The PDK used here is ASAP7 with modified .lib files: the timing, capacitance and power values were changed, while the .lef, .gds and wire RC files are unchanged. All results below are for the modified .lib, and differ from what the original PDK gives.

$ cat src/rtl/crank_wheel_gen.sv
// Missing-tooth crank trigger-wheel generator: emits tooth_cnt positions per revolution,
// the last teeth_missing of which stay low, with a one-cycle strobe at the start of tooth 0.
module crank_wheel_gen #(
    parameter int PERIOD_W = 32,
    parameter int CNT_W    = 16
) (
    input  logic                clk,
    input  logic                reset_n,
    input  logic                en,
    input  logic [CNT_W-1:0]    tooth_cnt,
    input  logic [CNT_W-1:0]    teeth_missing,
    input  logic [PERIOD_W-1:0] tooth_period,
    output logic                vr_out,
    output logic                rev_strobe,
    output logic [CNT_W-1:0]    tooth_idx,
    output logic                running,
    output logic                cfg_err,
    output logic [1:0]          state_dbg
);

    localparam logic [1:0] ST_IDLE = 2'd0;
    localparam logic [1:0] ST_HIGH = 2'd1;
    localparam logic [1:0] ST_LOW  = 2'd2;
    localparam logic [1:0] ST_GAP  = 2'd3;

    logic [1:0]          state_q, state_d;
    logic [PERIOD_W-1:0] pc_q, pc_d;
    logic [CNT_W-1:0]    idx_q, idx_d;
    logic [CNT_W-1:0]    cnt_q, cnt_d;
    logic [CNT_W-1:0]    miss_q, miss_d;
    logic [PERIOD_W-1:0] per_q, per_d;
    logic                vr_q, vr_d;
    logic                strobe_q, strobe_d;
    logic                run_q, run_d;
    logic                err_q, err_d;

    logic                in_valid;
    logic [PERIOD_W-1:0] in_hi;
    logic [PERIOD_W-1:0] sh_hi;
    logic [PERIOD_W-1:0] sh_lo;
    logic                pc_zero;
    logic                last_pos;
    logic [CNT_W-1:0]    nxt_idx;
    logic                nxt_missing;
    logic                take_sample;

    // Live inputs are only ever looked at here, at a sample point.
    assign in_valid = (tooth_cnt >= CNT_W'(2)) &&
                      (teeth_missing < tooth_cnt) &&
                      (tooth_period >= PERIOD_W'(2));
    assign in_hi    = tooth_period >> 1;

    assign sh_hi       = per_q >> 1;
    assign sh_lo       = per_q - sh_hi;
    assign pc_zero     = (pc_q == '0);
    assign last_pos    = (idx_q == cnt_q - CNT_W'(1));
    assign nxt_idx     = idx_q + CNT_W'(1);
    assign nxt_missing = (nxt_idx >= cnt_q - miss_q);

    always_comb begin
        state_d     = state_q;
        pc_d        = pc_q;
        idx_d       = idx_q;
        cnt_d       = cnt_q;
        miss_d      = miss_q;
        per_d       = per_q;
        err_d       = err_q;
        strobe_d    = 1'b0;
        take_sample = 1'b0;

        if (!en) begin
            state_d = ST_IDLE;
            idx_d   = '0;
            pc_d    = '0;
        end else begin
            case (state_q)
                ST_IDLE: take_sample = 1'b1;
                ST_HIGH: begin
                    if (pc_zero) begin
                        state_d = ST_LOW;
                        pc_d    = sh_lo - PERIOD_W'(1);
                    end else begin
                        pc_d = pc_q - PERIOD_W'(1);
                    end
                end
                ST_LOW, ST_GAP: begin
                    if (!pc_zero) begin
                        pc_d = pc_q - PERIOD_W'(1);
                    end else if (last_pos) begin
                        take_sample = 1'b1;
                    end else begin
                        idx_d = nxt_idx;
                        if (nxt_missing) begin
                            state_d = ST_GAP;
                            pc_d    = per_q - PERIOD_W'(1);
                        end else begin
                            state_d = ST_HIGH;
                            pc_d    = sh_hi - PERIOD_W'(1);
                        end
                    end
                end
                default: state_d = ST_IDLE;
            endcase
        end

        // Start-up and every wrap share one path: tooth 0 is never a missing position.
        if (take_sample) begin
            idx_d = '0;
            if (in_valid) begin
                state_d  = ST_HIGH;
                pc_d     = in_hi - PERIOD_W'(1);
                cnt_d    = tooth_cnt;
                miss_d   = teeth_missing;
                per_d    = tooth_period;
                strobe_d = 1'b1;
                err_d    = 1'b0;
            end else begin
                state_d = ST_IDLE;
                pc_d    = '0;
                err_d   = 1'b1;
            end
        end
    end

    assign vr_d  = (state_d == ST_HIGH);
    assign run_d = (state_d != ST_IDLE);

    always_ff @(posedge clk or negedge reset_n) begin
        if (!reset_n) begin
            state_q  <= ST_IDLE;
            pc_q     <= '0;
            idx_q    <= '0;
            cnt_q    <= '0;
            miss_q   <= '0;
            per_q    <= '0;
            vr_q     <= 1'b0;
            strobe_q <= 1'b0;
            run_q    <= 1'b0;
            err_q    <= 1'b0;
        end else begin
            state_q  <= state_d;
            pc_q     <= pc_d;
            idx_q    <= idx_d;
            cnt_q    <= cnt_d;
            miss_q   <= miss_d;
            per_q    <= per_d;
            vr_q     <= vr_d;
            strobe_q <= strobe_d;
            run_q    <= run_d;
            err_q    <= err_d;
        end
    end

    assign vr_out     = vr_q;
    assign rev_strobe = strobe_q;
    assign tooth_idx  = idx_q;
    assign running    = run_q;
    assign cfg_err    = err_q;
    assign state_dbg  = state_q;

endmodule
$ cat config.mk
export PLATFORM = asap7
export DESIGN_NAME = crank_wheel_gen
export DESIGN_NICKNAME = d
export VERILOG_FILES = /design/src/rtl/crank_wheel_gen.sv
export SDC_FILE = /design/constraint.sdc
export NUM_CORES = 1
export LEC_CHECK = 0
export BUFFER_PORTS_ARGS = -buffer_cell BUFx2_ASAP7_75t_R
export CAP_MARGIN = 20
export CELL_PAD_IN_SITES_DETAIL_PLACEMENT = 0
export CELL_PAD_IN_SITES_GLOBAL_PLACEMENT = 1
export CORE_UTILIZATION = 53
export CORNER = TC
export DETAILED_ROUTE_END_ITERATION = 10
export PLACE_DENSITY = 0.95
export SLEW_MARGIN = 10
export SYNTH_ARGS = -nofsm -noshare
export SYNTH_HDL_FRONTEND = slang
export SYNTH_SLANG_ARGS = --single-unit
export TC_NLDM_LIB_FILES = /design/modified/asap7sc7p5t_AO_RVT_TT_nldm_211120.lib /design/modified/asap7sc7p5t_INVBUF_RVT_TT_nldm_220122.lib /design/modified/asap7sc7p5t_OA_RVT_TT_nldm_211120.lib /design/modified/asap7sc7p5t_SIMPLE_RVT_TT_nldm_211120.lib /design/modified/asap7sc7p5t_SEQ_RVT_TT_nldm_220123.lib
export TNS_END_PERCENT = 50
$ cat constraint.sdc
# times in ps, capacitances in fF
create_clock -name clk -period 1460 [get_ports clk]
set_input_delay 146 -clock clk [delete_from_list [all_inputs] [get_ports clk]]
set_output_delay 146 -clock clk [all_outputs]
set_load 2 [all_outputs]
$ cat asap7_excerpts/config.mk
# Some lines of asap7/config.mk
# A value set with ?= is a default, which the design's own settings replace.
export DONT_USE_CELLS          = *x1p*_ASAP7* *xp*_ASAP7*
export DONT_USE_CELLS          += SDF* ICG*
export IO_PLACER_H             ?= M4
export IO_PLACER_V             ?= M5
export PLACE_DENSITY ?= 0.60
export MIN_ROUTING_LAYER       ?= M2
export MIN_CLK_ROUTING_LAYER   ?= M4
export MAX_ROUTING_LAYER       ?= M7
$ cat asap7_excerpts/tech.lef
# Some lines of asap7/lef/asap7_tech_1x_201209.lef
LAYER M2
  TYPE ROUTING ;
  DIRECTION HORIZONTAL ;
  WIDTH 0.018 ;
  PITCH 0.045 0.036 ;
END M2
LAYER M3
  TYPE ROUTING ;
  DIRECTION VERTICAL ;
  PITCH 0.036 ;
  WIDTH 0.018 ;
END M3
LAYER M4
  TYPE ROUTING ;
  DIRECTION HORIZONTAL ;
  PITCH 0.048 ;
  WIDTH 0.024 ;
END M4
LAYER M5
  TYPE ROUTING ;
  DIRECTION VERTICAL ;
  PITCH 0.048 ;
  WIDTH 0.024 ;
END M5
LAYER M6
  TYPE ROUTING ;
  DIRECTION HORIZONTAL ;
  PITCH 0.064 ;
  WIDTH 0.032 ;
END M6
LAYER M7
  TYPE ROUTING ;
  DIRECTION VERTICAL ;
  PITCH 0.064 ;
  WIDTH 0.032 ;
  TYPE ROUTING ;
  DIRECTION VERTICAL ;
END M7
# Some lines of asap7/lef/asap7sc7p5t_28_R_1x_220121a.lef
SITE asap7sc7p5t
  CLASS CORE ;
  SIZE 0.054 BY 0.270 ;
END asap7sc7p5t
$ cat asap7_excerpts/setRC.tcl
# Some lines of asap7/setRC.tcl
# kohm/um and fF/um, for estimates until the routed wires are extracted.
set_layer_rc -layer M2 -resistance 4.62311E-02 -capacitance 1.84542E-01
set_layer_rc -layer M3 -resistance 3.63251E-02 -capacitance 1.53955E-01
set_layer_rc -layer M4 -resistance 2.03083E-02 -capacitance 1.89434E-01
set_layer_rc -layer M5 -resistance 1.93005E-02 -capacitance 1.71593E-01
set_layer_rc -layer M6 -resistance 1.18619E-02 -capacitance 1.76146E-01
set_layer_rc -layer M7 -resistance 1.25311E-02 -capacitance 1.47030E-01
set_wire_rc -signal -resistance 3.23151E-02 -capacitance 1.73323E-01
set_wire_rc -clock -resistance 5.13971E-02 -capacitance 1.44549E-01
$ cat asap7_excerpts/modified/cells.lib
/* modified .lib (not the original values) */
/* An excerpt, not the whole library; the values are the modified ones that the flow read. It holds,
   for a selection of cell families, the type with the most total area after synthesis (run 1). Some
   cells of the worst setup path after synthesis (run 1) are included. Some of that path's arcs have
   their delay table, with only the index points near the path's slews and loads. Where several
   tables fit an arc's edges, the slowest sets its delay; tables that set no delay on this path are
   left out. The other tables are samples, cut to their first index points. Units and nominal
   conditions, the same in each file, are given once. Everything else is left out. */
/* /design/modified/asap7sc7p5t_AO_RVT_TT_nldm_211120.lib (modified) */
library (asap7sc7p5t_AO_RVT_TT_nldm_211120) {
  delay_model : table_lookup;
  capacitive_load_unit (1,ff);
  leakage_power_unit : "1pW";
  time_unit : "1ps";
  voltage_unit : "1V";
  input_threshold_pct_fall : 50;
  input_threshold_pct_rise : 50;
  nom_voltage : 0.7;
  output_threshold_pct_fall : 50;
  output_threshold_pct_rise : 50;
  slew_lower_threshold_pct_fall : 10;
  slew_lower_threshold_pct_rise : 10;
  slew_upper_threshold_pct_fall : 90;
  slew_upper_threshold_pct_rise : 90;
  lu_table_template (delay_template_7x7_x1) {
    variable_1 : input_net_transition;
    variable_2 : total_output_net_capacitance;
  }
  power_lut_template (power_template_7x7_x1) {
    variable_1 : input_transition_time;
    variable_2 : total_output_net_capacitance;
  }
  cell (AO21x1_ASAP7_75t_R) {
    area : 0.08748;
    leakage_power () {
      value : 78.8665;
    }
    pin (Y) {
      direction : output;
      function : "(A1 * A2) + (B)";
      max_capacitance : 46.08;
      timing () {
        related_pin : "B";
        timing_sense : positive_unate;
        timing_type : combinational;
        when : "(!A1 * A2)";
        cell_rise (delay_template_7x7_x1) {
          index_1 ("5, 10, 20");
          index_2 ("0.72, 1.44, 2.88");
          values ( \
            "15.6766, 19.1932, 25.8488", \
            "17.6866, 21.21, 27.8817", \
            "21.0706, 24.6047, 31.2899" \
          );
        }
      }
      internal_power () {
        related_pin : "B";
        when : "(!A1 * !A2)";
        rise_power (power_template_7x7_x1) {
          index_1 ("5, 10");
          index_2 ("0.72, 1.44");
          values ( \
            "0.119265, 0.124049", \
            "0.114356, 0.11887" \
          );
        }
      }
    }
    pin (A1) {
      direction : input;
      capacitance : 0.544905;
    }
    pin (A2) {
      direction : input;
      capacitance : 0.55862;
    }
    pin (B) {
      direction : input;
      capacitance : 0.559322;
    }
  }
}
/* /design/modified/asap7sc7p5t_INVBUF_RVT_TT_nldm_220122.lib (modified) */
library (asap7sc7p5t_INVBUF_RVT_TT_nldm_211120) {
  lu_table_template (delay_template_7x7_x1) {
    variable_1 : input_net_transition;
    variable_2 : total_output_net_capacitance;
  }
  cell (BUFx2_ASAP7_75t_R) {
    area : 0.0729;
    leakage_power () {
      value : 76.3986;
    }
    pin (Y) {
      direction : output;
      function : "A";
      max_capacitance : 92.16;
    }
    pin (A) {
      direction : input;
      capacitance : 0.411395;
    }
  }
  cell (BUFx3_ASAP7_75t_R) {
    area : 0.08748;
    pin (Y) {
      direction : output;
      function : "A";
      max_capacitance : 92.16;
      timing () {
        related_pin : "A";
        timing_sense : positive_unate;
        timing_type : combinational;
        cell_fall (delay_template_7x7_x1) {
          index_1 ("5, 10, 20, 40");
          index_2 ("1.44, 2.88, 5.76, 11.52");
          values ( \
            "21.7977, 24.7154, 29.6393, 38.3508", \
            "24.0161, 26.942, 31.8639, 40.605", \
            "28.8495, 31.7497, 36.6444, 45.1637", \
            "36.9795, 40.0305, 45.0874, 53.861" \
          );
        }
      }
    }
    pin (A) {
      direction : input;
      capacitance : 0.484784;
    }
  }
  cell (INVx1_ASAP7_75t_R) {
    area : 0.04374;
    leakage_power () {
      value : 53.7167;
    }
    pin (Y) {
      direction : output;
      function : "!A";
      max_capacitance : 46.08;
      timing () {
        related_pin : "A";
        timing_sense : negative_unate;
        timing_type : combinational;
        cell_rise (delay_template_7x7_x1) {
          index_1 ("5, 10, 20");
          index_2 ("0.72, 1.44, 2.88");
          values ( \
            "5.18036, 7.38094, 11.6816", \
            "6.52452, 8.71193, 12.9847", \
            "8.6949, 11.4514, 15.8735" \
          );
        }
      }
    }
    pin (A) {
      direction : input;
      capacitance : 0.477345;
    }
  }
}
/* /design/modified/asap7sc7p5t_OA_RVT_TT_nldm_211120.lib (modified) */
library (asap7sc7p5t_OA_RVT_TT_nldm_211120) {
  lu_table_template (delay_template_7x7_x1) {
    variable_1 : input_net_transition;
    variable_2 : total_output_net_capacitance;
  }
  cell (OA21x2_ASAP7_75t_R) {
    area : 0.10206;
    leakage_power () {
      value : 97.8021;
    }
    pin (Y) {
      direction : output;
      function : "(A1 * B) + (A2 * B)";
      max_capacitance : 92.16;
      timing () {
        related_pin : "A2";
        timing_sense : positive_unate;
        timing_type : combinational;
        cell_fall (delay_template_7x7_x1) {
          index_1 ("10, 20");
          index_2 ("1.44, 2.88, 5.76");
          values ( \
            "23.606, 26.8627, 32.245", \
            "26.5676, 29.823, 35.2191" \
          );
        }
      }
    }
    pin (A1) {
      direction : input;
      capacitance : 0.416013;
    }
    pin (A2) {
      direction : input;
      capacitance : 0.438668;
    }
    pin (B) {
      direction : input;
      capacitance : 0.42949;
    }
  }
}
/* /design/modified/asap7sc7p5t_SIMPLE_RVT_TT_nldm_211120.lib (modified) */
library (asap7sc7p5t_SIMPLE_RVT_TT_nldm_211120) {
  lu_table_template (delay_template_7x7_x1) {
    variable_1 : input_net_transition;
    variable_2 : total_output_net_capacitance;
  }
  power_lut_template (power_template_7x7_x1) {
    variable_1 : input_transition_time;
    variable_2 : total_output_net_capacitance;
  }
  cell (AND3x1_ASAP7_75t_R) {
    area : 0.08748;
    leakage_power () {
      value : 76.5776;
    }
    pin (Y) {
      direction : output;
      function : "(A * B * C)";
      max_capacitance : 46.08;
      timing () {
        related_pin : "A";
        timing_sense : positive_unate;
        timing_type : combinational;
        cell_rise (delay_template_7x7_x1) {
          index_1 ("5, 10, 20");
          index_2 ("0.72, 1.44, 2.88");
          values ( \
            "22.5603, 26.4562, 33.1188", \
            "23.895, 27.8396, 34.4257", \
            "26.8471, 30.6782, 37.3293" \
          );
        }
      }
    }
    pin (A) {
      direction : input;
      capacitance : 0.442316;
    }
    pin (B) {
      direction : input;
      capacitance : 0.414761;
    }
    pin (C) {
      direction : input;
      capacitance : 0.414217;
    }
  }
  cell (MAJx2_ASAP7_75t_R) {
    area : 0.13122;
    leakage_power () {
      value : 139.615;
    }
    pin (Y) {
      direction : output;
      function : "(A * B) + (A * C) + (B * C)";
      max_capacitance : 92.16;
      timing () {
        related_pin : "A";
        timing_sense : positive_unate;
        timing_type : combinational;
        cell_rise (delay_template_7x7_x1) {
          index_1 ("5, 10");
          index_2 ("1.44, 2.88");
          values ( \
            "25.5136, 30.0409", \
            "27.2504, 31.7687" \
          );
        }
      }
    }
    pin (A) {
      direction : input;
      capacitance : 0.53188;
    }
    pin (B) {
      direction : input;
      capacitance : 1.00366;
    }
    pin (C) {
      direction : input;
      capacitance : 0.853519;
    }
  }
  cell (NAND2x1_ASAP7_75t_R) {
    area : 0.08748;
    leakage_power () {
      value : 49.2672;
    }
    pin (Y) {
      direction : output;
      function : "(!A) + (!B)";
      max_capacitance : 46.08;
      timing () {
        related_pin : "A";
        timing_sense : negative_unate;
        timing_type : combinational;
        cell_rise (delay_template_7x7_x1) {
          index_1 ("5, 10, 20");
          index_2 ("0.72, 1.44, 2.88");
          values ( \
            "9.75447, 12.5408, 17.9754", \
            "11.3669, 14.2448, 19.6612", \
            "14.8057, 17.6292, 23.1128" \
          );
        }
      }
    }
    pin (A) {
      direction : input;
      capacitance : 0.762441;
    }
    pin (B) {
      direction : input;
      capacitance : 0.762555;
    }
  }
  cell (NOR2x1_ASAP7_75t_R) {
    area : 0.08748;
    leakage_power () {
      value : 66.4709;
    }
    pin (Y) {
      direction : output;
      function : "(!A * !B)";
      max_capacitance : 46.08;
      timing () {
        related_pin : "B";
        timing_sense : negative_unate;
        timing_type : combinational;
        cell_rise (delay_template_7x7_x1) {
          index_1 ("20, 40");
          index_2 ("0.72, 1.44, 2.88");
          values ( \
            "8.96287, 11.5524, 15.7848", \
            "11.4432, 14.9021, 20.3382" \
          );
        }
      }
    }
    pin (A) {
      direction : input;
      capacitance : 0.831129;
    }
    pin (B) {
      direction : input;
      capacitance : 0.844259;
    }
  }
  cell (OR2x2_ASAP7_75t_R) {
    area : 0.08748;
    pin (Y) {
      direction : output;
      function : "(A) + (B)";
      max_capacitance : 92.16;
      timing () {
        related_pin : "B";
        timing_sense : positive_unate;
        timing_type : combinational;
        cell_fall (delay_template_7x7_x1) {
          index_1 ("10, 20, 40, 80");
          index_2 ("1.44, 2.88, 5.76");
          values ( \
            "29.4004, 33.5774, 40.5246", \
            "33.3325, 37.5102, 44.4633", \
            "40.5846, 44.8251, 51.8135", \
            "50.8191, 55.2489, 62.458" \
          );
        }
      }
    }
    pin (A) {
      direction : input;
      capacitance : 0.354702;
    }
    pin (B) {
      direction : input;
      capacitance : 0.364535;
    }
  }
  cell (OR3x1_ASAP7_75t_R) {
    area : 0.08748;
    leakage_power () {
      value : 50.3811;
    }
    pin (Y) {
      direction : output;
      function : "(A) + (B) + (C)";
      max_capacitance : 46.08;
    }
    pin (A) {
      direction : input;
      capacitance : 0.414056;
    }
    pin (B) {
      direction : input;
      capacitance : 0.387143;
    }
    pin (C) {
      direction : input;
      capacitance : 0.387344;
    }
  }
  cell (TIEHIx1_ASAP7_75t_R) {
    area : 0.04374;
    leakage_power () {
      value : 0.429648;
    }
    pin (H) {
      direction : output;
      function : "1";
    }
  }
  cell (XNOR2x2_ASAP7_75t_R) {
    area : 0.16038;
    leakage_power () {
      value : 184.499;
    }
    pin (Y) {
      direction : output;
      function : "(A * B) + (!A * !B)";
      max_capacitance : 92.16;
      timing () {
        related_pin : "A";
        timing_sense : positive_unate;
        timing_type : combinational;
        when : "B";
        cell_rise (delay_template_7x7_x1) {
          index_1 ("5, 10, 20");
          index_2 ("1.44, 2.88, 5.76");
          values ( \
            "19.8862, 23.2423, 29.0058", \
            "20.9348, 24.2904, 30.055", \
            "22.9763, 26.3209, 32.064" \
          );
        }
      }
      internal_power () {
        related_pin : "B";
        when : "!A";
        rise_power (power_template_7x7_x1) {
          index_1 ("5, 10");
          index_2 ("1.44, 2.88, 5.76");
          values ( \
            "0.572938, 0.582109, 0.59112", \
            "0.568306, 0.577097, 0.585778" \
          );
        }
      }
    }
    pin (A) {
      direction : input;
      capacitance : 0.972655;
    }
    pin (B) {
      direction : input;
      capacitance : 0.940348;
    }
  }
}
/* /design/modified/asap7sc7p5t_SEQ_RVT_TT_nldm_220123.lib (modified) */
library (asap7sc7p5t_SEQ_RVT_TT_nldm_220123) {
  lu_table_template (delay_template_7x7) {
    variable_1 : input_net_transition;
    variable_2 : total_output_net_capacitance;
  }
  power_lut_template (passive_power_template_7x1) {
    variable_1 : input_transition_time;
  }
  cell (DFFASRHQNx1_ASAP7_75t_R) {
    area : 0.37908;
    leakage_power () {
      value : 150.049;
    }
    pin (QN) {
      direction : output;
      function : "IQN";
      max_capacitance : 46.08;
      timing () {
        related_pin : "CLK";
        timing_sense : non_unate;
        timing_type : rising_edge;
        cell_rise (delay_template_7x7) {
          index_1 ("5, 10");
          index_2 ("0.72, 1.44, 2.88");
          values ( \
            "46.6703, 51.3901, 59.1515", \
            "48.2397, 52.958, 60.7247" \
          );
        }
      }
    }
    pin (CLK) {
      direction : input;
      capacitance : 0.421238;
      internal_power () {
        when : "(!D * !RESETN * !SETN * !QN)";
        rise_power (passive_power_template_7x1) {
          index_1 ("5, 10, 20");
          values ( \
            "0.307066, 0.303724, 0.298112" \
          );
        }
      }
    }
    pin (D) {
      direction : input;
      capacitance : 0.511128;
    }
    pin (RESETN) {
      direction : input;
      capacitance : 0.673209;
    }
    pin (SETN) {
      direction : input;
      capacitance : 0.9823;
    }
    ff (IQN,IQNN) {
      clear : "!SETN";
      clocked_on : "CLK";
      next_state : "!D";
      preset : "!RESETN";
    }
  }
}
Results with the modified .lib:
# The excerpt's cells in the synthesized netlist (run 1)
[synth_cells_by_type]
columns = ["lib_cell", "n", "area_um2"]
rows = [
  ["DFFASRHQNx1", 118, 44.731],
  ["XNOR2x2", 131, 21.010],
  ["AO21x1", 141, 12.335],
  ["AND3x1", 84, 7.348],
  ["NOR2x1", 84, 7.348],
  ["BUFx2", 87, 6.342],
  ["NAND2x1", 50, 4.374],
  ["OR3x1", 48, 4.199],
  ["OA21x2", 40, 4.082],
  ["INVx1", 93, 4.068],
  ["OR2x2", 22, 1.925],
  ["MAJx2", 10, 1.312],
  ["BUFx3", 14, 1.225],
  ["TIEHIx1", 1, 0.044],
  ["types not in the excerpt (28)", 347, 43.171],
  ["total", 1270, 163.515],
]

# Cell delays on the worst setup path before layout (run 1)
# Ideal clock, no wire load.
[synth_launch]
kind = "input to register"
input_arrival_ps = 146.0
[synth_arcs]
columns = ["lib_cell", "pins", "edge_in_out", "in_slew_ps", "fanout", "load_fF", "arc_delay_ps", "t_out_ps"]
rows = [
  ["OR5x1", "E -> Y", "fall -> fall", 0.0, 3, 1.94, 62.7, 208.7],
  ["OR3x1", "C -> Y", "fall -> fall", 30.6, 4, 2.67, 51.0, 259.7],
  ["OR3x1", "C -> Y", "fall -> fall", 30.4, 5, 3.03, 52.7, 312.4],
  ["OR5x1", "E -> Y", "fall -> fall", 33.1, 4, 2.33, 72.7, 385.1],
  ["OR4x1", "D -> Y", "fall -> fall", 33.9, 4, 2.33, 61.1, 446.2],
  ["OR4x1", "D -> Y", "fall -> fall", 30.7, 3, 1.94, 58.2, 504.4],
  ["OR3x1", "C -> Y", "fall -> fall", 27.5, 4, 2.67, 50.3, 554.7],
  ["OR3x1", "C -> Y", "fall -> fall", 30.3, 5, 3.07, 52.8, 607.5],
  ["OR4x1", "D -> Y", "fall -> fall", 33.5, 2, 1.20, 54.4, 661.9],
  ["OR2x2", "B -> Y", "fall -> fall", 21.4, 3, 1.94, 35.3, 697.2],
  ["OR3x1", "C -> Y", "fall -> fall", 15.8, 3, 1.93, 43.8, 741.0],
  ["OR2x2", "B -> Y", "fall -> fall", 24.5, 3, 1.93, 36.4, 777.4],
  ["OA21x2", "A2 -> Y", "fall -> fall", 15.9, 1, 0.48, 23.2, 800.6],
  ["BUFx3", "A -> Y", "fall -> fall", 7.7, 7, 3.15, 26.4, 827.0],
  ["BUFx3", "A -> Y", "fall -> fall", 15.5, 10, 4.85, 33.0, 859.9],
  ["BUFx3", "A -> Y", "fall -> fall", 20.4, 10, 8.42, 40.7, 900.7],
  ["NOR2x1", "B -> Y", "fall -> rise", 30.6, 1, 0.55, 9.6, 910.2],
  ["AO21x1", "B -> Y", "rise -> rise", 11.3, 1, 0.51, 17.1, 927.3],
]
[synth_capture]
t_arrival_ps = 927.3
t_required_ps = 1441.3
path_slack_ps = 513.9

Results with the modified .lib:
==> summary.md, run 1 <==
| Metric | Value |
|---|---|
| Outcome | `finished, final reports clean` |
| Max_slew headroom | `0.262` |
| Aggregate negative setup slack | `0 ps` |
| Gate Count Post-Synth | `1,270` |
| Setup Crit Path Kind | `in2reg` |
| Unrepaired setup endpoints after global routing | `false` |
| Drc violations | `0` |
| Clk sinks | `118` |
| Vias after detailed routing | `12,482` |
| GRT Total Usage | `0.114` |
| Fin crit period | `1043 ps` |
| Required time of the worst setup path | `1543 ps` |
| Fraction of layout instances using a drive strength above 1 | `0.319` |
| Number of I/O port buffers | `88` |
| Final worst-path setup slack | `417 ps` |
| Net count reported at finish | `1,463` |
| Number of distinct library cell variants in the gate-level netlist after synthesis | `42` |
| Category of the worst setup path launch point | `input port` |
| Warnings, synthesis | `1` |
| Routed length on M2 | `1290 um` |
| Die extent in x | `19.6 um` |
| Avg Synthesized Cell Area | `0.129 um^2` |
| Count of placed standard cells including taps | `1,504` |
| Count of inserted antenna diode cells | `0` |
| Worst-case clock buffer depth | `2` |
| Transition at the pin with the smallest max-transition slack | `236 ps` |
| Clock tree from TritonCTS | `built` |
| Slew Viols, Final | `0` |
| Overall die area | `383 um^2` |
| Layout-stage area growth over the synthesis result | `7.71%` |
| Routed via count divided by cell count | `8.13` |
| Half-perimeter wire length of the detailed placement result | `2690 um` |
| Sum of overflow across all layers after global routing | `0` |
| Count of standard-cell rows | `64` |
| Post-route antenna net violation count | `0` |
| Commonest non-fill, non-tap cell in the layout | `AO21x1` |
| Clock root buffer | `BUFx4` |
| Initial standard-cell utilization of the core | `0.541` |
| Portion of the clock cycle consumed by the worst path in the final layout | `0.714` |
| Setup repair bufs after CTS | `0` |
| Hold slack | `54.7 ps` |
| Number of buffers added by the clock tree synthesis step | `17` |
| Synthesized area | `164 um^2` |
| Leading cell types in the layout, fill and taps excluded | `AO21x1, XNOR2x2, DFFASRHQNx1, TIEHIx1, INVx1` |
| Design Power | `0.518 mW` |
| Setup skew after layout | `7.64 ps` |
| Max IR drop VDD | `854 uV` |
| Finished Layout Cells | `1,535` |
| Number of setup violations in the final report | `0` |
| Post-Place Setup Slack | `324 ps` |
| Routed wl M3 | `1850 um` |
| Total power per unit cell area | `2940 nW/um^2` |
| Synthesis-stage register bit count | `118` |
| Number of global-route vias before repair | `10,939` |
| IO Pins | `89` |
| Final GP Congestion | `0.578` |
| Crit path arrival time | `1126 ps` |
| Worst-path cell with the longest stage delay | `OR5x1` |
| Post-CTS Hold Fix Bufs | `0` |
| Sequential area share after synthesis | `0.274` |
| PostCTS Resize Cnt | `0` |
| Most used flip-flop cell after synthesis | `DFFASRHQNx1` |
| Hold Vio Cnt, Final | `0` |
| Later-pin clock latency in the skew report | `108 ps` |
| Highest cell delay on the worst timing path | `78 ps` |
| Deepest level of the CTS H-tree | `4` |
| Chain of cells forming the critical path | `BUFx2 > OR5x1 > OR3x1 > OR3x1 > OR5x1 > OR4x1 > OR4x1 > OR3x1 > OR3x1 > OR4x1 > OR2x2 > OR3x1 > OR2x2 > OA21x2 > BUFx6f > NAND2x1 > OA21x2` |
| Core area | `302 um^2` |
| Vertical die dimension | `19.6 um` |
| First-pass GRT wire length | `5660 um` |
| Capturing element type of the critical path | `flip-flop` |
| Total wire length | `3610 um` |
| Largest fanout on the critical path | `69` |
| Leakage dissipation | `83.2 nW` |
| Average wire per cell in the routed design | `2.35 um` |
| Clk pin slew, worst setup/hold paths | `18 ps` |
| Crit path top cell by count | `OR3x1` |
| Class of the tightest hold or removal check | `reg2reg` |
| Fmax | `0.959 GHz` |
| Initial DRT Pass Iterations | `4` |
| Async S/R FF share, synth | `1.00` |
| Maxcap violations | `0` |
| Detailed Route Iter0 Violations | `405` |
| Maximum number of pins on one net before global-route repair | `70` |
| Total length of routed M4 wires | `392 um` |
-- layer usage --
metal | global-route usage | share of wire | up-vias
M6 | 0 | 0 | 0
M3 | 0.238 | 0.51 | 829
M2 | 0.267 | 0.36 | 6938
M1 | - | - | 4632
M5 | 0.0221 | 0.021 | 0
M4 | 0.0254 | 0.11 | 83
M7 | 0 | 0 | -
-- stage by stage --
step,area (um^2),utilization
detailed placement,171,0.567
floorplan,169,-
CTS,176,0.583
global placement,171,0.567
global route,176,0.583
finish,176,0.583
-- layout make-up --
type | count | area (um^2)
clock buffers | 22 | 3.92
clock inverters | 9 | 0.758
multi-input cells | 956 | 107
flip-flops and latches | 118 | 44.7
fillers | 1636 | 126
inverters | 93 | 4.07
tie cells | 118 | 5.16
well taps | 128 | 3.73
repair buffers | 91 | 6.77
-- state kept, by name, summed over array words and instances, names as in the netlist --
register	count
state_dbg	2
cnt_q	16
miss_q	16
cfg_err	1
vr_out	1
pc_q	32
tooth_idx	16
per_q	32
rev_strobe	1
running	1
-- logic make-up after synthesis --
| logic type | synth area share |
|---|---|
| AND/OR/NAND/NOR | 0.239 |
| flip-flops | 0.274 |
| AO/OA/AOI/OAI | 0.258 |
| other | 0.000267 |
| XOR/XNOR | 0.148 |
| adder cells (fa/ha/maj) | 0.00927 |
| buffers and inverters | 0.0719 |
-- synthesized netlist by cell type (32+ instances only) --
cell	number	share of area
AND2x2	58	0.031
AND3x1	84	0.045
AO21x1	141	0.075
AO32x1	48	0.034
BUFx2	87	0.039
DFFASRHQNx1	118	0.27
INVx1	93	0.025
NAND2x1	50	0.027
NOR2x1	84	0.045
OA21x2	40	0.025
OAI21x1	32	0.023
OR3x1	48	0.026
XNOR2x2	131	0.13
-- report_power, final --
group | internal [mW] | switching, mW | total, mW | leakage, nW
sequential | 0.111 | 0.0334 | 0.145 | 9.90
combinational | 0.174 | 0.104 | 0.278 | 69.2
clock | 0.0570 | 0.0382 | 0.0952 | 4.09
-- path summary, 6_finish.rpt --
check	start	endpoint	slack [ps]	cells past startpoint
hold / removal	cfg_err	cfg_err	55	1
hold reg to reg	cfg_err	cfg_err	55	1
max in group asynchronous	reset_n	cnt_q[2]	1180	2
setup / recovery	tooth_period[4]	miss_q[7]	417	17
min in group asynchronous	reset_n	per_q[11]	85	1
setup reg to reg	pc_q[0]	cnt_q[14]	515	15
-- critical path: cells and delay by family --
kind / cells / cell delay [ps]
AO/OA/AOI/OAI: 2 / 89
buffers and inverters: 2 / 102
AND/OR/NAND/NOR: 13 / 708
No activity file was read; power rests on OpenSTA's default activity.
==> run 2: changes to the inputs <==
ABC_AREA = 1   (was unset)
CORE_UTILIZATION = 45   (was 53)
PLACE_DENSITY = 0.9   (was 0.95)
clock period = 940 ps   (was 1460 ps; I/O delays follow)
Results with the modified .lib:
==> summary.md, run 2 <==
| Metric | Value |
|---|---|
| R2r worst-path depth | `22 (+7)` |
| Maximum number of pins on one net before global-route repair | `88 (+26%)` |
| Number of setup violations in the final report | `0 (unchanged)` |
| Setup Crit Path Kind | `reg2reg` |
| Sequential area share after synthesis | `0.206 (-0.0673)` |
| PostCTS Resize Cnt | `0 (unchanged)` |
| Async S/R FF share, synth | `1.00 (unchanged)` |
| Layout-stage area growth over the synthesis result | `6.70%` |
| Biggest registers after layout | `pc_q x32, per_q x32` |
| Clock network fraction of design power | `0.176 (-0.008)` |
| Number of global-route vias before repair | `14,016 (+28%)` |
| GRT Total Usage | `0.0912 (-0.0226)` |
| Count of inserted antenna diode cells | `0 (unchanged)` |
| Fin crit period | `690 ps` |
| Startpoint of the lowest-slack register-to-register path | `pc_q[0]` |
| Most used flip-flop cell after synthesis | `DFFASRHQNx1` |
| Commonest non-fill, non-tap cell in the layout | `NOR2x1` |
| Instance area at placement | `225 um^2 (+31%)` |
| Vias after detailed routing | `14,647 (+17%)` |
| Net switching power | `0.446 mW (+150%)` |
| Net count reported at finish | `2,033 (+39%)` |
| Leading area contributor after synthesis | `DFFASRHQNx1` |
| Worst-case clock buffer depth | `2 (unchanged)` |
| Class of the tightest hold or removal check | `in2async` |
| Half-perimeter wire length of the detailed placement result | `3460 um (+29%)` |
| Fraction of layout instances using a drive strength above 1 | `0.215 (-0.104)` |
| Number of buffers added by the clock tree synthesis step | `17 (unchanged)` |
| Max IR drop VDD | `1910 uV (+120%)` |
| Post-route antenna net violation count | `0 (unchanged)` |
| Vertical die dimension | `24.0 um (+22%)` |
| Average wire per cell in the routed design | `1.98 um (-16%)` |
| Synthesis-stage register bit count | `118 (unchanged)` |
| Fmax | `1.45 GHz` |
| Cell internal power dissipation | `0.720 mW (+110%)` |
| Leakage dissipation | `106 nW (+27%)` |
| Capturing element type of the critical path | `flip-flop` |
| Outcome | `finished, final reports clean` |
| Leading cell types in the layout, fill and taps excluded | `NOR2x1, INVx1, NAND2x1` |
| Most numerous cell in the Yosys netlist | `NOR2x1` |
| Unrepaired setup endpoints after global routing | `false` |
| Maxcap violations | `0 (unchanged)` |
| Required time of the worst setup path | `1029 ps (-514 ps)` |
| Final GP Congestion | `0.582 (+0.74%)` |
| Sum of overflow across all layers after global routing | `0 (unchanged)` |
| Endpoint of the most critical register-to-register path | `per_q[16]` |
| Clock root buffer | `BUFx8` |
| Seq pwr share | `0.193 (-0.086)` |
| Routed via count divided by cell count | `6.84 (-16%)` |
| Leading post-synthesis cells by cell area | `DFFASRHQNx1, NOR2x1, NOR3x1, XOR2x2, NAND2x1` |
| Clock tree from TritonCTS | `built` |
| Hold Vio Cnt, Final | `0 (unchanged)` |
| Avg Synthesized Cell Area | `0.119 um^2 (-7.8%)` |
| Filler Cell Count | `2,475 (+51%)` |
| Drc violations | `0 (unchanged)` |
| Category of the worst setup path launch point | `flip-flop` |
| Post-synth top area share | `0.206 (-0.0673)` |
| Aggregate negative setup slack | `0 ps (unchanged)` |
| Clk pin slew, worst setup/hold paths | `16 ps (-2 ps)` |
| Warnings, synthesis | `1 (unchanged)` |
| Portion of total power attributed to combinational logic | `0.631 (+0.094)` |
| Total wire length | `4240 um (+17%)` |
| Overall die area | `574 um^2 (+50%)` |
| Final Instance Area | `231 um^2 (+31%)` |
| Slew Viols, Final | `0 (unchanged)` |
| Number of distinct library cell variants in the gate-level netlist after synthesis | `43 (+2.4%)` |
| Clk sinks | `118 (unchanged)` |
| Top post-synthesis cells by count | `NOR2x1, INVx1, NAND2x1, NOR3x1, DFFASRHQNx1` |
| Deepest level of the CTS H-tree | `4 (unchanged)` |
| Switching Share | `0.382 (+0.0429)` |
| Design Power | `1.17 mW (+130%)` |
| Die extent in x | `24.0 um (+22%)` |
| Later-pin clock latency in the skew report | `101 ps (-7 ps)` |
| Initial DRT Pass Iterations | `4 (unchanged)` |
| Setup skew after layout | `8.65 ps (+1.01 ps)` |
| First-pass GRT wire length | `6850 um (+21%)` |
| Total power per unit cell area | `5040 nW/um^2 (+72%)` |
| Largest fanout on the critical path | `60 (-13%)` |
| Reg-to-reg setup timing slack | `250 ps (-264 ps)` |
| Synthesized area | `217 um^2 (+33%)` |
| Initial standard-cell utilization of the core | `0.452 (-0.0886)` |
| Storage cell area | `44.7 um^2 (unchanged)` |
| Transition at the pin with the smallest max-transition slack | `229 ps (-7.65 ps)` |
| Count of standard-cell rows | `81 (+27%)` |
| Portion of the clock cycle consumed by the worst path in the final layout | `0.734` |
| Detailed Route Iter0 Violations | `247 (-39%)` |
| Max_slew headroom | `0.285 (+0.0239)` |
| IO Pins | `89 (unchanged)` |
| Post-CTS Hold Fix Bufs | `0 (unchanged)` |
| Setup repair bufs after CTS | `0 (unchanged)` |
| Core area | `479 um^2 (+59%)` |
| Multi-input combinational cell area | `152 um^2 (+42%)` |
| Crit path arrival time | `779 ps (-347 ps)` |
| Number of I/O port buffers | `88 (unchanged)` |
| Gate Count Post-Synth | `1,827 (+44%)` |
==> run 2: final cells by class <==
class	count	share of cell area
Multi-Input combinational cell	1371	0.657
Clock buffer	21	0.0249
Tie cell	118	0.0223
Timing Repair Buffer	95	0.0310
Inverter	244	0.0464
Clock inverter	11	0.00460
Sequential cell	118	0.193
Tap cell	162	0.0204
==> run 2: metrics by stage <==
step	utilization	std cells	hold WS [ps]	setup slack, ps
2_1_floorplan	-	1944	53.3	451
3_3_place_gp	0.468	2108	54.8	257
3_5_place_dp	0.468	2108	56.3	243
4_1_cts	0.483	2140	13.4	249
5_1_grt	0.483	2140	16.0	222
6_report	0.483	2140	17.0	250
==> run 2: logic make-up after synthesis <==
kind of cell               share of synthesized area
and+or+nand+nor                                0.442
buffers and inverters                         0.0925
adders and majority gates                    0.00276
DFF                                            0.206
AOI/OAI and AO/OA                              0.154
other                                       0.000202
xor gates and xnor gates                       0.103
==> run 2: power groups by stage <==
| stage | Clock, mW | Combinational [mW] | Sequential, mW |
|---|---|---|---|
| floorplan | 0 | 0.722 | 0.195 |
| global placement | 0 | 0.727 | 0.228 |
| detailed placement | 0 | 0.734 | 0.228 |
| CTS | 0.207 | 0.736 | 0.226 |
| global route | 0.213 | 0.769 | 0.229 |
| finish | 0.205 | 0.736 | 0.225 |
==> run 2: worst max path at each step <==
stage	from	to	slack, ps	cells after the start
after floorplan	cnt_q[0]	pc_q[15]	451	25
after global placement	tooth_period[2]	per_q[16]	257	18
after detailed placement	tooth_period[2]	per_q[16]	243	18
after CTS	pc_q[0]	per_q[16]	249	22
after global routing	pc_q[0]	per_q[30]	222	22
final	pc_q[0]	per_q[16]	250	22
==> run 2: critical path: stages (launching register included) <==
cell	delay, ps
DFFASRHQNx1	65
NAND2x1	24
NOR2x1	18
NAND2x1	29
NOR3x1	24
NAND3x1	25
NOR3x1	17
NAND3x1	20
NOR3x1	16
NAND3x1	20
NOR3x1	17
NAND2x1	17
NOR2x1	14
INVx1	11
NOR2x1	12
NAND2x1	51
NOR2x1	21
NOR2x1	10
NOR2x1	13
NAND2x2	14
NOR2x2	60
BUFx3	107
AO21x2	53
==> run 2: routing by layer <==
layer	vias to the layer above	wire length, um	track usage
M3	592	2310	0.207
M4	88	297	0.0171
M1	5892	-	-
M7	-	0	0
M2	8073	1540	0.195
M5	2	92	0.0216
M6	0	1	0
==> run 3: changes to the inputs <==
ABC_AREA = 0   (was 1)
clock period = 560 ps   (was 940 ps; I/O delays follow)
Results with the modified .lib:
==> summary.md, run 3 (synthesis gave the netlist of run 1 again) <==
| Metric | Value |
|---|---|
| Slew Viols, Final | `0 (unchanged)` |
| Multi-input combinational cell area | `108 um^2 (-29%)` |
| Filler Cell Count | `1,760 (-29%)` |
| Initial DRT Pass Iterations | `4 (unchanged)` |
| Setup skew after layout | `6.91 ps (-1.74 ps)` |
| Fraction of layout instances using a drive strength above 1 | `0.467 (+0.252)` |
| Worst-path cell with the longest stage delay | `OR4x1` |
| Drc violations | `0 (unchanged)` |
| Later-pin clock latency in the skew report | `108 ps (+7 ps)` |
| Leading cell types in the layout, fill and taps excluded | `BUFx3, BUFx2, AO21x1` |
| Hold Vio Cnt, Final | `0 (unchanged)` |
| GRT Total Usage | `0.112 (+0.0210)` |
| Net count reported at finish | `1,831 (-9.9%)` |
| R2r worst-path depth | `16 (-27%)` |
| Design Power | `1.52 mW (+31%)` |
| Final GP Congestion | `0.595 (+2.1%)` |
| Crit path arrival time | `776 ps (-3 ps)` |
| Initial standard-cell utilization of the core | `0.455 (+0.00293)` |
| Half-perimeter wire length of the detailed placement result | `3090 um (-11%)` |
| Vertical die dimension | `21.1 um (-12%)` |
| Class of the tightest hold or removal check | `in2reg` |
| Sum of overflow across all layers after global routing | `0 (unchanged)` |
| Violations in the final reports | `negative setup slack` |
| Kind of cell adding the most delay to the critical path | `simple AND/OR/NAND/NOR gates` |
| Unrepaired setup endpoints after global routing | `true` |
| Deepest level of the CTS H-tree | `4 (unchanged)` |
| Storage cell area | `44.7 um^2 (unchanged)` |
| Highest cell delay on the worst timing path | `57 ps (-51 ps)` |
| Setup Crit Path Kind | `reg2reg` |
| Switching Share | `0.327 (-0.0557)` |
| Largest fanout on the critical path | `8 (-87%)` |
| Cell internal power dissipation | `1.02 mW (+42%)` |
| Category of the worst setup path launch point | `flip-flop` |
| Post-Place Setup Slack | `-236 ps (-480 ps)` |
| Net switching power | `0.497 mW (+12%)` |
| Seq pwr share | `0.236 (+0.043)` |
| Endpoint of the most critical register-to-register path | `pc_q[21]` |
| Number of cells on the worst hold path | `4` |
| Total wire length | `4140 um (-2.2%)` |
| Number of buffers added by the clock tree synthesis step | `17 (unchanged)` |
| Clk sinks | `118 (unchanged)` |
| Max IR drop VDD | `2680 uV (+40%)` |
| Core area | `359 um^2 (-25%)` |
| Die extent in x | `21.1 um (-12%)` |
| Biggest registers after layout | `pc_q x32, per_q x32` |
| First-pass GRT wire length | `6370 um (-7.0%)` |
| Fmax | `1.48 GHz (+1.9%)` |
| Hold EP | `cfg_err` |
| Count of inserted antenna diode cells | `0 (unchanged)` |
| Maxcap violations | `0 (unchanged)` |
| Number of global-route vias before repair | `12,727 (-9.2%)` |
| Commonest non-fill, non-tap cell in the layout | `BUFx3` |
| Leakage dissipation | `117 nW (+10%)` |
| Chain of cells forming the critical path | `OR4x1 > OR4x1 > OR3x1 > OR3x1 > XNOR2x2 > AOI21x1 > AO32x1 > OR4x1 > AOI21x1 > BUFx3 > OA21x2 > OA21x2 > AND4x2 > AOI221x1 > OR3x1 > AO22x1` |
| Number of setup violations in the final report | `101 (+101)` |
| Count of placed standard cells including taps | `1,758 (-17%)` |
| Final worst-path setup slack | `-117 ps (-367 ps)` |
| Routed via count divided by cell count | `7.47 (+9.1%)` |
| Total power per unit cell area | `7180 nW/um^2 (+42%)` |
| Startpoint of the lowest-slack register-to-register path | `tooth_idx[4]` |
| Hold path startpoint | `en` |
| Detailed Route Iter0 Violations | `245 (-0.81%)` |
| Clock network fraction of design power | `0.161 (-0.015)` |
| Fin crit period | `677 ps (-12.8 ps)` |
| Portion of total power attributed to combinational logic | `0.603 (-0.028)` |
| Worst-case clock buffer depth | `2 (unchanged)` |
| Buffers and inverters on the worst path | `1 (-1)` |
| Number of I/O port buffers | `88 (unchanged)` |
| Reg-to-reg setup timing slack | `-117 ps (-367 ps)` |
| Maximum number of pins on one net before global-route repair | `55 (-38%)` |
| Layout-stage area growth over the synthesis result | `29.6%` |
| Max_slew headroom | `0.397 (+0.111)` |
| Overall die area | `444 um^2 (-23%)` |
| Hold slack | `7.31 ps (-9.67 ps)` |
| Required time of the worst setup path | `659 ps (-370 ps)` |
| Capturing element type of the critical path | `flip-flop` |
| Post-route antenna net violation count | `0 (unchanged)` |
| Finished Layout Cells | `1,915 (-11%)` |
| Count of standard-cell rows | `70 (-14%)` |
| Outcome | `finished with violations` |
| Average wire per cell in the routed design | `2.16 um (+9.3%)` |
| Clock tree from TritonCTS | `built` |
| Clk pin slew, worst setup/hold paths | `20 ps (+4 ps)` |
| Vias after detailed routing | `14,301 (-2.4%)` |
| Portion of the clock cycle consumed by the worst path in the final layout | `1.21 (+0.475)` |
| Clock root buffer | `BUFx4` |
| IO Pins | `89 (unchanged)` |
| Transition at the pin with the smallest max-transition slack | `193 ps (-35.6 ps)` |
==> run 3: cell type report <==
type                       count  share of cell area
clock buffer                  21              0.0180
clock inverter                10             0.00385
inverter                      93              0.0193
multi-input combinational    959               0.512
sequential                   118               0.211
tap                          140              0.0193
tie                          118              0.0243
timing repair buffer         456               0.193
==> run 3: power groups by stage <==
stage	Combinational (mW)	Sequential [mW]	Clock, mW
floorplan	0.725	0.324	0
global placement	0.865	0.362	0
detailed placement	0.873	0.362	0
CTS	0.899	0.357	0.247
global route	0.950	0.363	0.256
finish	0.917	0.359	0.245
==> run 3: how the worst max path moves through the flow <==
stage | start | endpoint | depth (start not counted)
2_1_floorplan | tooth_period[1] | running | 18
3_3_place_gp | tooth_period[1] | pc_q[8] | 16
3_5_place_dp | tooth_period[1] | per_q[30] | 17
4_1_cts | tooth_idx[4] | pc_q[21] | 16
5_1_grt | tooth_idx[1] | pc_q[21] | 16
6_report | tooth_idx[4] | pc_q[21] | 16
==> run 3: tightest hold or removal path, stage by stage <==
cell and delay, ps:
BUFx2 19, BUFx2 28, NAND2x1 14, AOI21x1 10
==> run 3: layer usage <==
metal	track usage	vias to the layer above	wire, um
M1	-	5372	-
M2	0.256	7886	1460
M3	0.241	947	2160
M4	0.0239	96	432
M5	0.0229	0	92
M6	0	0	0
M7	0	-	0
==> run 3: timing repair <==
item / 4_1_cts / 5_1_grt
resized for setup: 45 / 23
hold buffers: 76 / 13
gates cloned: 5 / 4
pin swaps: 27 / 28
endpoints found under the hold margin: 113 / 15
setup endpoints to repair: 117 / 115
setup buffers: 14 / 14
==> run 3: through the flow <==
stage	cell area [um^2]	setup TNS, ps	utilization
detailed placement	194	-22301	0.540
global route	212	-10992	0.590
global placement	194	-22086	0.540
finish	212	-9333	0.590
floorplan	170	-25141	-
CTS	208	-8944	0.579
